==> src/rtl/vgalcd_pixfetch_pkg.sv <==
// rtl/vgalcd_pixfetch_pkg.sv - shared colour-mode encodings and pixels-per-word helper
package vgalcd_pixfetch_pkg;

    typedef enum logic [1:0] {
        MODE_RGB332 = 2'd0,
        MODE_RGB444 = 2'd1,
        MODE_RGB555 = 2'd2,
        MODE_RGB565 = 2'd3
    } vgalcd_mode_e;

    function automatic int unsigned pix_per_word(input vgalcd_mode_e mode, input int unsigned data_width);
        return (mode == MODE_RGB332) ? data_width / 8 : data_width / 16;
    endfunction

endpackage

==> src/rtl/vgalcd_pixfetch_if.sv <==
// rtl/vgalcd_pixfetch_if.sv - bus-side word handshake into the pixel fetcher
interface vgalcd_pixfetch_if #(
    parameter int DATA_WIDTH = 64
);
    logic                  pixel_valid_i;
    logic                  pixel_ready_o;
    logic [DATA_WIDTH-1:0] pixel_data_i;

    modport master (output pixel_valid_i, output pixel_data_i, input pixel_ready_o);
    modport slave  (input pixel_valid_i, input pixel_data_i, output pixel_ready_o);
endinterface

==> src/rtl/vgalcd_dff.sv <==
// rtl/vgalcd_dff.sv - flop primitives with async active-low reset to zero
module dffr #(
    parameter int W = 1
) (
    input  logic         clk_i,
    input  logic         rst_n_i,
    input  logic [W-1:0] d_i,
    output logic [W-1:0] q_o
);
    always_ff @(posedge clk_i or negedge rst_n_i) begin
        if (!rst_n_i) q_o <= '0;
        else          q_o <= d_i;
    end
endmodule

module dffer #(
    parameter int W = 1
) (
    input  logic         clk_i,
    input  logic         rst_n_i,
    input  logic         en_i,
    input  logic [W-1:0] d_i,
    output logic [W-1:0] q_o
);
    always_ff @(posedge clk_i or negedge rst_n_i) begin
        if (!rst_n_i)  q_o <= '0;
        else if (en_i) q_o <= d_i;
    end
endmodule

==> src/rtl/vgalcd_wfifo.sv <==
// rtl/vgalcd_wfifo.sv - bus word FIFO with separate count; clear wins over push/pop
module vgalcd_wfifo #(
    parameter int DATA_WIDTH = 64,
    parameter int FIFO_DEPTH = 4
) (
    input  logic                          clk_i,
    input  logic                          rst_n_i,
    input  logic                          clr_i,
    input  logic                          push_i,
    input  logic [DATA_WIDTH-1:0]         wdata_i,
    input  logic                          pop_i,
    output logic [DATA_WIDTH-1:0]         rdata_o,
    output logic                          full_o,
    output logic                          empty_o,
    output logic [$clog2(FIFO_DEPTH):0]   count_o
);
    localparam int PTR_W = $clog2(FIFO_DEPTH);
    localparam int CNT_W = PTR_W + 1;

    logic [DATA_WIDTH-1:0] mem [FIFO_DEPTH];
    logic [PTR_W-1:0]      wr_ptr, rd_ptr, wr_ptr_d, rd_ptr_d;
    logic [CNT_W-1:0]      cnt_d;
    logic                  do_push, do_pop;

    assign full_o  = (count_o == CNT_W'(FIFO_DEPTH));
    assign empty_o = (count_o == '0);
    assign do_push = push_i && !full_o && !clr_i;
    assign do_pop  = pop_i && !empty_o && !clr_i;
    assign rdata_o = mem[rd_ptr];

    always_comb begin
        wr_ptr_d = wr_ptr;
        rd_ptr_d = rd_ptr;
        cnt_d    = count_o;
        if (clr_i) begin
            wr_ptr_d = '0;
            rd_ptr_d = '0;
            cnt_d    = '0;
        end else begin
            if (do_push) wr_ptr_d = wr_ptr + PTR_W'(1);
            if (do_pop)  rd_ptr_d = rd_ptr + PTR_W'(1);
            cnt_d = count_o + CNT_W'(do_push) - CNT_W'(do_pop);
        end
    end

    // Storage is deliberately left without reset.
    always_ff @(posedge clk_i) begin
        if (do_push) mem[wr_ptr] <= wdata_i;
    end

    dffr #(.W(PTR_W)) u_wr_ptr (.clk_i(clk_i), .rst_n_i(rst_n_i), .d_i(wr_ptr_d), .q_o(wr_ptr));
    dffr #(.W(PTR_W)) u_rd_ptr (.clk_i(clk_i), .rst_n_i(rst_n_i), .d_i(rd_ptr_d), .q_o(rd_ptr));
    dffr #(.W(CNT_W)) u_count  (.clk_i(clk_i), .rst_n_i(rst_n_i), .d_i(cnt_d),    .q_o(count_o));
endmodule

==> src/rtl/vgalcd_pixfetch.sv <==
// rtl/vgalcd_pixfetch.sv - buffers bus words and unpacks them into one pixel per pixel-clock slot
module vgalcd_pixfetch
    import vgalcd_pixfetch_pkg::*;
#(
    parameter int DATA_WIDTH = 64,
    parameter int FIFO_DEPTH = 4
) (
    input  logic                        clk_i,
    input  logic                        rst_n_i,
    input  logic                        en_i,
    input  logic                        flush_i,
    input  logic [1:0]                  mode_i,
    input  logic                        pclk_en_i,
    input  logic                        de_i,
    vgalcd_pixfetch_if.slave            bus,
    output logic [15:0]                 pix_o,
    output logic                        pix_vld_o,
    output logic [$clog2(FIFO_DEPTH):0] fifo_cnt_o,
    output logic                        underflow_o,
    input  logic                        underflow_clr_i
);
    localparam int LANE_W = $clog2(DATA_WIDTH / 8);

    logic [DATA_WIDTH-1:0] head;
    logic                  full, empty;
    logic                  flush_all, push, pop, slot, uf_slot, lane_last;
    logic [LANE_W-1:0]     lane_q, lane_d;
    logic [15:0]           lane_pix, pix_d;
    logic                  pix_en, vld_d, uf_d;

    assign flush_all = flush_i || !en_i;
    // Reset gates ready combinationally so it drops the instant reset asserts.
    assign bus.pixel_ready_o = rst_n_i && en_i && !flush_i && !full;
    assign push      = bus.pixel_valid_i && bus.pixel_ready_o;
    assign slot      = pclk_en_i && de_i && en_i;
    assign uf_slot   = slot && empty;
    assign lane_last = (lane_q == LANE_W'(pix_per_word(vgalcd_mode_e'(mode_i), DATA_WIDTH) - 1));
    assign pop       = slot && !empty && lane_last && !flush_all;

    always_comb begin
        lane_pix = '0;
        for (int i = 0; i < DATA_WIDTH / 8; i++)
            if (mode_i == MODE_RGB332 && lane_q == LANE_W'(i)) lane_pix = {8'h00, head[i*8 +: 8]};
        for (int i = 0; i < DATA_WIDTH / 16; i++)
            if (mode_i != MODE_RGB332 && lane_q == LANE_W'(i)) lane_pix = head[i*16 +: 16];
    end

    always_comb begin
        pix_en = flush_all || slot;
        pix_d  = '0;
        lane_d = lane_q;
        vld_d  = slot && !flush_all;
        uf_d   = underflow_o;
        if (flush_all) begin
            lane_d = '0;
        end else if (slot && !empty) begin
            pix_d  = lane_pix;
            lane_d = lane_last ? '0 : lane_q + LANE_W'(1);
        end
        if (underflow_clr_i)          uf_d = 1'b0;
        if (uf_slot && !flush_all)    uf_d = 1'b1;
    end

    vgalcd_wfifo #(
        .DATA_WIDTH (DATA_WIDTH),
        .FIFO_DEPTH (FIFO_DEPTH)
    ) u_wfifo (
        .clk_i   (clk_i),
        .rst_n_i (rst_n_i),
        .clr_i   (flush_all),
        .push_i  (push),
        .wdata_i (bus.pixel_data_i),
        .pop_i   (pop),
        .rdata_o (head),
        .full_o  (full),
        .empty_o (empty),
        .count_o (fifo_cnt_o)
    );

    dffer #(.W(LANE_W)) u_lane (.clk_i(clk_i), .rst_n_i(rst_n_i), .en_i(pix_en), .d_i(lane_d), .q_o(lane_q));
    dffer #(.W(16))     u_pix  (.clk_i(clk_i), .rst_n_i(rst_n_i), .en_i(pix_en), .d_i(pix_d),  .q_o(pix_o));
    dffr  #(.W(1))      u_vld  (.clk_i(clk_i), .rst_n_i(rst_n_i), .d_i(vld_d), .q_o(pix_vld_o));
    dffr  #(.W(1))      u_uf   (.clk_i(clk_i), .rst_n_i(rst_n_i), .d_i(uf_d),  .q_o(underflow_o));
endmodule

==> src/flat_wrapper.sv <==
// flat-port wrapper written by rule: the top's interface ports become plain ports
module vgalcd_pixfetch_flat import vgalcd_pixfetch_pkg::*;
#(
    parameter int DATA_WIDTH = 64,
    parameter int FIFO_DEPTH = 4
)
  (clk_i, rst_n_i, en_i, flush_i, mode_i, pclk_en_i, de_i, pix_o, pix_vld_o, fifo_cnt_o, underflow_o, underflow_clr_i, bus_pixel_valid_i, bus_pixel_data_i, bus_pixel_ready_o);
  vgalcd_pixfetch_if #(.DATA_WIDTH(DATA_WIDTH)) bus_i ();
  input  logic clk_i;
  input  logic rst_n_i;
  input  logic en_i;
  input  logic flush_i;
  input  logic [1:0] mode_i;
  input  logic pclk_en_i;
  input  logic de_i;
  output logic [15:0] pix_o;
  output logic pix_vld_o;
  output logic [$clog2(FIFO_DEPTH):0] fifo_cnt_o;
  output logic underflow_o;
  input  logic underflow_clr_i;
  input wire logic [$bits(bus_i.pixel_valid_i)-1:0] bus_pixel_valid_i;
  input wire logic [$bits(bus_i.pixel_data_i)-1:0] bus_pixel_data_i;
  output wire logic [$bits(bus_i.pixel_ready_o)-1:0] bus_pixel_ready_o;
  assign bus_i.pixel_valid_i = bus_pixel_valid_i;
  assign bus_i.pixel_data_i = bus_pixel_data_i;
  assign bus_pixel_ready_o = bus_i.pixel_ready_o;
  vgalcd_pixfetch #(.DATA_WIDTH(DATA_WIDTH), .FIFO_DEPTH(FIFO_DEPTH)) u_core (.clk_i(clk_i), .rst_n_i(rst_n_i), .en_i(en_i), .flush_i(flush_i), .mode_i(mode_i), .pclk_en_i(pclk_en_i), .de_i(de_i), .bus(bus_i), .pix_o(pix_o), .pix_vld_o(pix_vld_o), .fifo_cnt_o(fifo_cnt_o), .underflow_o(underflow_o), .underflow_clr_i(underflow_clr_i));
endmodule
==> config.mk <==
export PLATFORM = asap7
export DESIGN_NAME = vgalcd_pixfetch_flat
export DESIGN_NICKNAME = d
export VERILOG_FILES = /design/src/rtl/vgalcd_pixfetch_pkg.sv /design/src/rtl/vgalcd_pixfetch_if.sv /design/src/rtl/vgalcd_dff.sv /design/src/rtl/vgalcd_wfifo.sv /design/src/rtl/vgalcd_pixfetch.sv /design/src/flat_wrapper.sv
export SDC_FILE = /design/constraint.sdc
export NUM_CORES = 1
export LEC_CHECK = 0
export BUFFER_PORTS_ARGS = -buffer_cell BUFx2_ASAP7_75t_R
export CAP_MARGIN = 20
export CORE_MARGIN = 1
export CORE_UTILIZATION = 66
export CORNER = TC
export DETAILED_ROUTE_END_ITERATION = 8
export PLACE_DENSITY = 0.95
export SETUP_SLACK_MARGIN = 2.0
export SLEW_MARGIN = 20
export SYNTH_ARGS = -nofsm -noshare
export SYNTH_HDL_FRONTEND = slang
export SYNTH_SLANG_ARGS = --single-unit
==> constraint.sdc <==
# times in ps, capacitances in fF
create_clock -name clk_i -period 1180 [get_ports clk_i]
set_input_delay 118 -clock clk_i [delete_from_list [all_inputs] [get_ports clk_i]]
set_output_delay 118 -clock clk_i [all_outputs]
set_load 3 [all_outputs]
==> impl_metrics.env, run 1 <==
export IMPL_ys_flop_type="DFFHQNx1"
export IMPL_via_per_inst=7.75
export IMPL_syn2layout_area_growth_pct=6.42
export IMPL_hpwl_um=2630
export IMPL_rr_startpoint="u_core.u_wfifo.u_rd_ptr.q_o[1]$_DFFE_PN0P_"
export IMPL_setup_viol=0
export IMPL_fin_setup_tns_ps=0
export IMPL_grt_max_degree=129
export IMPL_finalCritPeriodShare=0.504
export IMPL_ir_drop_v=0.000964
export IMPL_avgRoutedWirePerCell_um=2.23
export IMPL_cap_violations=0
export IMPL_routed_wl_um=4000
export IMPL_die_x_um=19.4
export IMPL_grt_usage=0.128
export IMPL_core_um2=300
export IMPL_timing_fmax_ghz=1.68
export IMPL_path_cells="BUFx3, INVx2, OA211x2, AO21x1, AO221x1, OR4x1, AO32x1"
export IMPL_hold_path_class="in2async"
export IMPL_nNetsFinal=1716
export IMPL_clkTransAtPathRegs_ps=16
export IMPL_port_buffers=95
export IMPL_endpoint_kind="register"
export IMPL_yosysUniqueCellTypes=39
export IMPL_cp_slowest_cell="DFFASRHQNx1"
export IMPL_hold_buffers=0
export IMPL_status="completed"
export IMPL_crit_type="reg2reg"
export IMPL_grt_pass1_vias=12400
export IMPL_yosys_cell_count_top_type="AO21x1"
export IMPL_drv_slew=0
export IMPL_grt_pass1_wl_um=6180
export IMPL_diodes=0
export IMPL_ys_warn_count=1
export IMPL_max_stage_delay_ps=138
export IMPL_rsz0062_at_grt="no"
export IMPL_r2r_end="u_core.u_pix.q_o[2]$_DFFE_PN0P_"
export IMPL_synthCells=1578
export IMPL_grt_overflow=0
export IMPL_synthTopCellsByArea="DFFHQNx1 37%, AO21x1 15%, NOR2x1 13%, OA211x2 5.9%, DFFASRHQNx1 5.3%"
export IMPL_cts_repair_resized=0
export IMPL_async_flop_share=0.0986
export IMPL_die_y_um=19.4
export IMPL_cp_required_ps=1268
export IMPL_clock_sinks=284
export IMPL_utilization=0.708
export IMPL_clockBufferDepth=3
export IMPL_crit_path_max_fanout=64
export IMPL_synth_top_area_frac=0.375
export IMPL_initial_core_util=0.665
export IMPL_cts_tree="done"
export IMPL_syn_area_per_cell_um2=0.126
export IMPL_fin_ws_ps=585
export IMPL_drive_above_1_share=0.209
export IMPL_crit_buf_inv=2
export IMPL_fillers=1319
export IMPL_dpl_worst_slack_ps=587
export IMPL_cp_num_cells=7
export IMPL_num_rows=64
export IMPL_syn_cell_area_um2=199
export IMPL_drt_initial_drc_count=456
export IMPL_ff2ff_setup_slack_ps=585
export IMPL_postCtsSetupRepairBufs=0
export IMPL_ys_seq_area_frac=0.428
export IMPL_leakagePower_nw=194
export IMPL_clk_insertion_delay_late_ps=95
export IMPL_power_density_nw_per_um2=3020
export IMPL_ys_seq_elements=284
export IMPL_io_pins=96
export IMPL_cts_buffers=34
export IMPL_cp_top_family="compound AO/OA/AOI/OAI gates"
export IMPL_fin_worst_skew_ps=7.78
export IMPL_firstDrtPassIters=4
export IMPL_h_tree_depth=2
export IMPL_ant_nets=0
export IMPL_critical_path_arrival_ps=683
export IMPL_fin_crit_ps=595
export IMPL_r2r_cells=7
export IMPL_cp_start_kind="register"
export IMPL_hold_viol_final=0
export IMPL_netlist_top_cells_count="333 x AO21x1, 289 x NOR2x1, 256 x DFFHQNx1"
export IMPL_relSlewSlack=0.163
export IMPL_drc_errors=0
export IMPL_worst_slew_pin_slew_ps=268
export IMPL_die_area_um2=375
export IMPL_clockRootBuffer="BUFx4"
export IMPL_synth_area_leader_cell="DFFHQNx1"
export IMPL_vias=13900
export IMPL_globalplace_congestion=0.670
-- cell families after synthesis --
family | Yosys count | share of synthesized area
other cells | 1 | 0.000220
flops | 284 | 0.428
xor+xnor | 7 | 0.00564
fa+ha+maj | 1 | 0.00102
buf+inv | 273 | 0.0875
simple gates | 494 | 0.220
compound gates | 518 | 0.257
-- how the worst max path moves through the flow --
stage,start,end
2_1_floorplan,mode_i[0],u_core.u_wfifo.u_count.q_o[2]$_DFF_PN0_
3_3_place_gp,rst_n_i,u_core.u_wfifo.mem[0][6]$_DFFE_PP_
3_5_place_dp,rst_n_i,u_core.u_wfifo.mem[0][6]$_DFFE_PP_
4_1_cts,u_core.u_wfifo.u_rd_ptr.q_o[1]$_DFFE_PN0P_,u_core.u_pix.q_o[12]$_DFFE_PN0P_
5_1_grt,u_core.u_wfifo.u_rd_ptr.q_o[1]$_DFFE_PN0P_,u_core.u_pix.q_o[8]$_DFFE_PN0P_
6_report,u_core.u_wfifo.u_rd_ptr.q_o[1]$_DFFE_PN0P_,u_core.u_pix.q_o[2]$_DFFE_PN0P_
-- cell usage in the layout, fill, tap and decap left out, types with 2 or more instances in the layout --
master / instances
AO21x1: 333
NOR2x1: 289
DFFHQNx1: 256
INVx1: 159
BUFx2: 107
NAND2x1: 103
OA211x2: 100
OA21x2: 33
BUFx8: 33
OR3x1: 31
DFFASRHQNx1: 28
TIEHIx1: 28
AND3x1: 21
AO32x1: 17
OR4x1: 15
AND2x2: 14
AND4x1: 10
AO22x1: 9
BUFx4f: 8
BUFx4: 7
BUFx3: 7
OR2x2: 6
XNOR2x2: 6
OAI21x1: 6
OA22x2: 5
AO221x1: 5
BUFx6f: 5
INVx2: 3
OA33x2: 3
BUFx16f: 3
NOR3x1: 2
OA31x2: 2
AO222x2: 2
-- where the power goes --
group,total (mW),switching [mW],internal [mW]
registers,0.320,0.0157,0.305
logic,0.0924,0.0406,0.0517
clock network,0.228,0.0975,0.130
-- state kept, by name, indices dropped and copies added (netlist names) --
signal                       count
u_core.u_wfifo.u_rd_ptr.q_o      2
u_core.u_pix.q_o                16
u_core.u_wfifo.u_count.q_o       3
u_core.u_uf.q_o                  1
u_core.u_vld.q_o                 1
u_core.u_wfifo.u_wr_ptr.q_o      2
u_core.u_wfifo.mem             256
u_core.u_lane.q_o                3
-- per-stage QoR --
stage | power (mW) | cell area, um2 | instances | hold slack, ps
final | 0.641 | 212 | 1794 | 42.5
after floorplan | 0.401 | 200 | 1605 | 65.8
after detailed placement | 0.419 | 202 | 1727 | 69.2
after CTS | 0.640 | 210 | 1788 | 42.9
after global placement | 0.417 | 202 | 1727 | 67.9
after global routing | 0.655 | 212 | 1794 | 40.8
-- per-layer routing --
metal	vias to the layer above	GRT usage	wire length, um
M7	-	0	1
M6	2	0	3
M5	4	0.0323	138
M4	139	0.0429	611
M3	1143	0.257	1930
M2	7230	0.292	1310
M1	5385	-	-
-- layout make-up --
| type | count | area [um2] | area share |
|---|---|---|---|
| multi-input combinational | 1020 | 96.4 | 0.455 |
| tap | 128 | 3.73 | 0.0176 |
| tie | 28 | 1.22 | 0.00578 |
| sequential | 284 | 85.3 | 0.402 |
| inverter | 162 | 7.13 | 0.0336 |
| timing repair buffer | 111 | 9.67 | 0.0456 |
| clock buffer | 61 | 8.50 | 0.0401 |
-- worst register-to-register path: stages, from the launching register on --
cell and delay [ps]:
DFFASRHQNx1 138, BUFx3 89, INVx2 107, OA211x2 121, AO21x1 32, AO221x1 36, OR4x1 34, AO32x1 32
Power figures use the tool's default switching activity.
==> run 2: changes to the inputs <==
- CORE_UTILIZATION: 66 -> 61
- PLACE_DENSITY: 0.95 -> 0.89
- clock period: 1180 -> 580 ps (I/O delays scaled with it)
==> run 2 against run 1 <==
Effect of this change:
- the flow now finishes with violations (max-slew violations)
- largest cell class unchanged
- clock power up 99%
- highest routed layer is now M6
- routed wire length down 1.0%
- hold slack worse by 38 ps
- setup slack worse by 490 ps
- critical path depth up 3
- utilization down 3.2 points
- global-route usage down 1.1 points
==> impl_metrics.env, run 2 (same netlist as run 1, synthesis figures left out) <==
export IMPL_diodes=0
export IMPL_status="finished with violations"
export IMPL_clkTransAtPathRegs_ps=16
export IMPL_num_rows=66
export IMPL_grt_usage=0.117
export IMPL_drive_above_1_share=0.242
export IMPL_cp_start_kind="register"
export IMPL_die_area_um2=403
export IMPL_fin_setup_tns_ps=0
export IMPL_drc_errors=0
export IMPL_layout_common_cells="333 x AO21x1, 289 x NOR2x1, 256 x DFFHQNx1"
export IMPL_vias=14100
export IMPL_dpl_cell_count=1735
export IMPL_clockBufferDepth=3
export IMPL_crit_buf_inv=1
export IMPL_holdWs_ps=4.61
export IMPL_grt_overflow=0
export IMPL_fillers=1598
export IMPL_cap_violations=0
export IMPL_avgRoutedWirePerCell_um=2.12
export IMPL_routed_wl_um=3960
export IMPL_fin_cells=1869
export IMPL_io_pins=96
export IMPL_drt_initial_drc_count=450
export IMPL_clockRootBuffer="BUFx4"
export IMPL_setup_viol=0
export IMPL_worst_slew_pin_slew_ps=374
export IMPL_fin_crit_ps=485
export IMPL_largest_reg_flops=256
export IMPL_critical_path_arrival_ps=560
export IMPL_clock_sinks=284
export IMPL_fin_worst_skew_ps=6.26
export IMPL_cts_tree="done"
export IMPL_h_tree_depth=2
export IMPL_hold_path_class="in2reg"
export IMPL_via_per_inst=7.52
export IMPL_cp_slowest_cell="DFFASRHQNx1"
export IMPL_grt_max_degree=129
export IMPL_port_buffers=95
export IMPL_ant_nets=0
export IMPL_grt_pass1_vias=12800
export IMPL_syn2layout_area_growth_pct=8.97
export IMPL_hold_viol_final=0
export IMPL_finalCritPeriodShare=0.836
export IMPL_globalplace_congestion=0.646
export IMPL_timing_fmax_ghz=2.06
export IMPL_core_um2=321
export IMPL_cp_required_ps=655
export IMPL_power_density_nw_per_um2=6000
export IMPL_crit_path_max_fanout=14
export IMPL_crit_type="reg2reg"
export IMPL_grt_pass1_wl_um=6270
export IMPL_clk_insertion_delay_late_ps=93
export IMPL_leakagePower_nw=198
export IMPL_crit_top_cell="XNOR2x2"
export IMPL_die_y_um=20.1
export IMPL_die_x_um=20.1
export IMPL_postCtsSetupRepairBufs=0
export IMPL_largest_register="u_core.u_wfifo.mem"
export IMPL_violations="max-slew violations"
export IMPL_endpoint_kind="register"
export IMPL_nNetsFinal=1790
export IMPL_ir_drop_v=0.00195
export IMPL_initial_core_util=0.620
export IMPL_hpwl_um=2550
export IMPL_dpl_worst_slack_ps=109
export IMPL_largestRegisters="u_core.u_wfifo.mem x256, u_core.u_pix.q_o x16"
export IMPL_cp_top_family="simple AND/OR/NAND/NOR gates"
export IMPL_rsz0062_at_grt="no"
export IMPL_p_total_mw=1.30
export IMPL_cts_buffers=35
export IMPL_path_cells="INVx1, OR4x1, AO21x1, OR2x2, XNOR2x2, OR2x2, FAx1, XNOR2x2, XNOR2x2, AND2x2"
export IMPL_relSlewSlack=-0.168
export IMPL_max_stage_delay_ps=101
export IMPL_drv_slew=44
export IMPL_final_common_cell="AO21x1"
export IMPL_firstDrtPassIters=4
export IMPL_fin_ws_ps=95.4
==> run 2: cell count changes in the layout (fill, tap and decap cells not counted) <==
| cell | previous run | this run |
|---|---|---|
| INVx3 | 0 | 1 |
| BUFx8 | 33 | 32 |
| BUFx10 | 1 | 5 |
| BUFx16f | 3 | 0 |
| BUFx3 | 7 | 8 |
| BUFx6f | 5 | 2 |
| BUFx4 | 7 | 5 |
| BUFx2 | 107 | 180 |
| BUFx24 | 1 | 2 |
==> run 2: power by group <==
| part | total, mW | switching (mW) | leakage (nW) | internal, mW |
|---|---|---|---|---|
| registers | 0.651 | 0.0313 | 59.5 | 0.620 |
| logic | 0.197 | 0.0850 | 128 | 0.112 |
| clock network | 0.454 | 0.200 | 10.5 | 0.254 |
| total | 1.30 | 0.317 | 198 | 0.985 |
==> run 2: what timing repair did <==
item	CTS	global route
hold buffers	72	1
gates resized for setup	0	0
endpoints found under the hold margin	285	1
==> run 2: layer usage <==
layer  wire [um]  vias up  share of wire  global-route usage
M1             -     5530              -                   -
M2          1380     7440           0.35               0.268
M3          1890      934           0.48               0.235
M4           543      149           0.14              0.0375
M5           148        8          0.037              0.0306
M6             6        0         0.0015                   0
M7             0        -              0                   0
==> run 2: cell type report <==
class | instances | area [um2] | area share
multi-input combinational | 1020 | 96.4 | 0.444
tie | 28 | 1.22 | 0.00564
clock inverter | 1 | 0.0729 | 0.000336
timing repair buffer | 184 | 14.9 | 0.0688
inverter | 162 | 7.13 | 0.0328
tap | 132 | 3.85 | 0.0177
sequential | 284 | 85.3 | 0.393
clock buffer | 58 | 8.12 | 0.0374
==> run 2: stage by stage <==
| stage | area (um2) | utilization |
|---|---|---|
| after floorplan | 200 | - |
| after global placement | 203 | 0.631 |
| after detailed placement | 203 | 0.631 |
| after CTS | 216 | 0.672 |
| after global routing | 217 | 0.675 |
| final | 217 | 0.675 |
==> run 2: worst paths after layout <==
kind	startpoint	to	slack (ps)	cells past startpoint
worst max-delay path	u_core.u_lane.q_o[2]$_DFFE_PN0P_	u_core.u_wfifo.u_count.q_o[2]$_DFF_PN0_	95	10
max in group asynchronous	rst_n_i	u_core.u_pix.q_o[5]$_DFFE_PN0P_	482	5
worst max register to register	u_core.u_lane.q_o[2]$_DFFE_PN0P_	u_core.u_wfifo.u_count.q_o[2]$_DFF_PN0_	95	10
min in group asynchronous	rst_n_i	u_core.u_wfifo.u_rd_ptr.q_o[1]$_DFFE_PN0P_	17	4
worst min-delay path	en_i	u_core.u_wfifo.u_count.q_o[1]$_DFF_PN0_	5	3
worst min register to register	u_core.u_wfifo.mem[1][54]$_DFFE_PP_	u_core.u_wfifo.mem[1][54]$_DFFE_PP_	68	2
==> run 2: worst min-delay path, cell delays in order <==
cell and delay (ps):
BUFx2 15, BUFx2 22, AND3x1 17
==> run 3: changes to the inputs <==
- clock period: 580 -> 480 ps (I/O delays scaled with it)
==> run 3 against run 2 <==
Effect of this change:
- the flow still finishes with violations (max-slew violations)
- combinational power grew 26%
- setup slack lost 80 ps
- clock power grew 16%
- sequential share of layout area shrank 0.93 points
- total power grew 20%
- sequential cell count is the same
- utilization grew 1.6 points
- die area is the same
- register-to-register slack lost 80 ps
- first-iteration DRC count grew 0.22%
- critical path depth shrank 4
- critical path type unchanged
- critical endpoint is now u_core.u_pix.q_o[2]$_DFFE_PN0P_
- highest routed layer is now M5
==> impl_metrics.env, run 3 (same netlist as run 1, synthesis figures left out) <==
export IMPL_worst_slew_pin_slew_ps=368
export IMPL_fin_cells=1941
export IMPL_drt_initial_drc_count=451
export IMPL_status="finished with violations"
export IMPL_holdWs_ps=4.70
export IMPL_largestRegisters="u_core.u_wfifo.mem x256, u_core.u_pix.q_o x16"
export IMPL_timing_fmax_ghz=2.15
export IMPL_cp_required_ps=566
export IMPL_die_y_um=20.1
export IMPL_grt_overflow=0
export IMPL_hold_path_class="in2reg"
export IMPL_largest_register="u_core.u_wfifo.mem"
export IMPL_violations="max-slew violations"
export IMPL_drv_slew=52
export IMPL_clock_sinks=284
export IMPL_initial_core_util=0.620
export IMPL_p_comb_frac=0.159
export IMPL_cts_tree="done"
export IMPL_diodes=0
export IMPL_postCtsSetupRepairBufs=0
export IMPL_power_density_nw_per_um2=7030
export IMPL_avgRoutedWirePerCell_um=2.08
export IMPL_clockPowerShare=0.337
export IMPL_rr_startpoint="u_core.u_wfifo.u_rd_ptr.q_o[0]$_DFFE_PN0P_"
export IMPL_swShare=0.245
export IMPL_power_internal_mw=1.18
export IMPL_nNetsFinal=1862
export IMPL_utilization=0.692
export IMPL_ant_nets=0
export IMPL_clkTransAtPathRegs_ps=14
export IMPL_cap_violations=0
export IMPL_cp_start_kind="register"
export IMPL_largest_reg_flops=256
export IMPL_grt_pass1_vias=13000
export IMPL_globalplace_congestion=0.675
export IMPL_fin_setup_tns_ps=0
export IMPL_crit_type="reg2reg"
export IMPL_setup_viol=0
export IMPL_via_per_inst=7.48
export IMPL_crit_path_max_fanout=154
export IMPL_hold_viol_final=0
export IMPL_dpl_cell_count=1739
export IMPL_p_switching_mw=0.382
export IMPL_fin_worst_skew_ps=7.98
export IMPL_clk_insertion_delay_late_ps=95
export IMPL_path_cells="BUFx24, OA211x2, AO21x1, AO22x1, OR4x1, AO32x1"
export IMPL_p_seq_frac=0.504
export IMPL_relSlewSlack=-0.149
export IMPL_layout_common_cells="333 x AO21x1, 289 x NOR2x1, 256 x DFFHQNx1"
export IMPL_hpwl_um=2620
export IMPL_finalCritPeriodShare=0.968
export IMPL_port_buffers=95
export IMPL_grt_pass1_wl_um=6400
export IMPL_fin_crit_ps=465
export IMPL_clockBufferDepth=3
export IMPL_grt_usage=0.119
export IMPL_grt_max_degree=155
export IMPL_die_x_um=20.1
export IMPL_cp_top_family="compound AO/OA/AOI/OAI gates"
export IMPL_die_area_um2=403
export IMPL_p_total_mw=1.56
export IMPL_final_common_cell="AO21x1"
export IMPL_drc_errors=0
export IMPL_crit_buf_inv=1
export IMPL_clockRootBuffer="BUFx4"
export IMPL_fillers=1465
export IMPL_syn2layout_area_growth_pct=11.6
export IMPL_cts_repair_resized=0
export IMPL_max_stage_delay_ps=81
export IMPL_endpoint_kind="register"
export IMPL_vias=14500
export IMPL_rsz0062_at_grt="no"
export IMPL_drive_above_1_share=0.272
export IMPL_critPathLaunch="u_core.u_wfifo.u_rd_ptr.q_o[0]$_DFFE_PN0P_"
export IMPL_cp_slowest_cell="OA211x2"
export IMPL_h_tree_depth=2
export IMPL_leakagePower_nw=204
export IMPL_core_um2=321
export IMPL_critical_path_arrival_ps=550
export IMPL_io_pins=96
export IMPL_ir_drop_v=0.00251
export IMPL_routed_wl_um=4040
export IMPL_hold_start="flush_i"
export IMPL_cts_buffers=34
export IMPL_firstDrtPassIters=6
export IMPL_num_rows=66
-- run 3: cell types whose count changed in the layout (fill, tap and decap cells not counted), sizes merged --
cell / change
BUF: +72
-- run 3: worst paths after layout --
kind,cells past startpoint,to,slack (ps)
setup / recovery,6,u_core.u_pix.q_o[2]$_DFFE_PN0P_,15
hold / removal,4,u_core.u_wfifo.u_count.q_o[1]$_DFF_PN0_,5
setup reg to reg,6,u_core.u_pix.q_o[2]$_DFFE_PN0P_,15
hold reg to reg,2,u_core.u_uf.q_o$_DFFE_PN0P_,69
max in group asynchronous,5,u_core.u_pix.q_o[12]$_DFFE_PN0P_,426
min in group asynchronous,5,u_core.u_pix.q_o[9]$_DFFE_PN0P_,14
-- run 3: repair_timing --
| action | in CTS | in global routing |
|---|---|---|
| setup endpoints to repair | 0 | 0 |
| hold buffers | 141 | 2 |
| hold endpoints to repair | 285 | 7 |
-- run 3: final cells by class --
class | instances | area, um2 | area share
Tie cell | 28 | 1.22 | 0.00551
Inverter | 162 | 7.13 | 0.0321
Clock inverter | 1 | 0.0729 | 0.000328
Clock buffer | 57 | 7.70 | 0.0346
Sequential cell | 284 | 85.3 | 0.384
Multi-Input combinational cell | 1020 | 96.4 | 0.434
Timing Repair Buffer | 257 | 20.6 | 0.0926
Tap cell | 132 | 3.85 | 0.0173
-- run 3: through the flow --
step,instance area (um2),setup WS [ps]
detailed placement,204,71.6
floorplan,200,68.5
global placement,204,75.1
global route,222,71.3
CTS,222,82.8
finish,222,15.3
-- run 3: worst register-to-register path: cells and delay by family, from the launching register on --
family | cells | stage delay [ps]
compound gates | 4 | 289
buf+inv | 1 | 46
flops | 1 | 79
simple gates | 1 | 44
-- run 3: power groups by stage --
stage	Combinational [mW]	Clock (mW)	Sequential, mW
3_5_place_dp	0.224	0	0.807
4_1_cts	0.245	0.526	0.787
5_1_grt	0.258	0.550	0.789
3_3_place_gp	0.222	0	0.806
2_1_floorplan	0.181	0	0.804
6_report	0.248	0.526	0.787
-- run 3: per-layer routing --
| metal | track usage | routed length [um] | part of all wire |
|---|---|---|---|
| M5 | 0.0254 | 116 | 0.029 |
| M4 | 0.0325 | 544 | 0.13 |
| M7 | 0 | 0 | 0 |
| M6 | 0 | 0 | 0 |
| M2 | 0.281 | 1410 | 0.35 |
| M3 | 0.243 | 1960 | 0.49 |
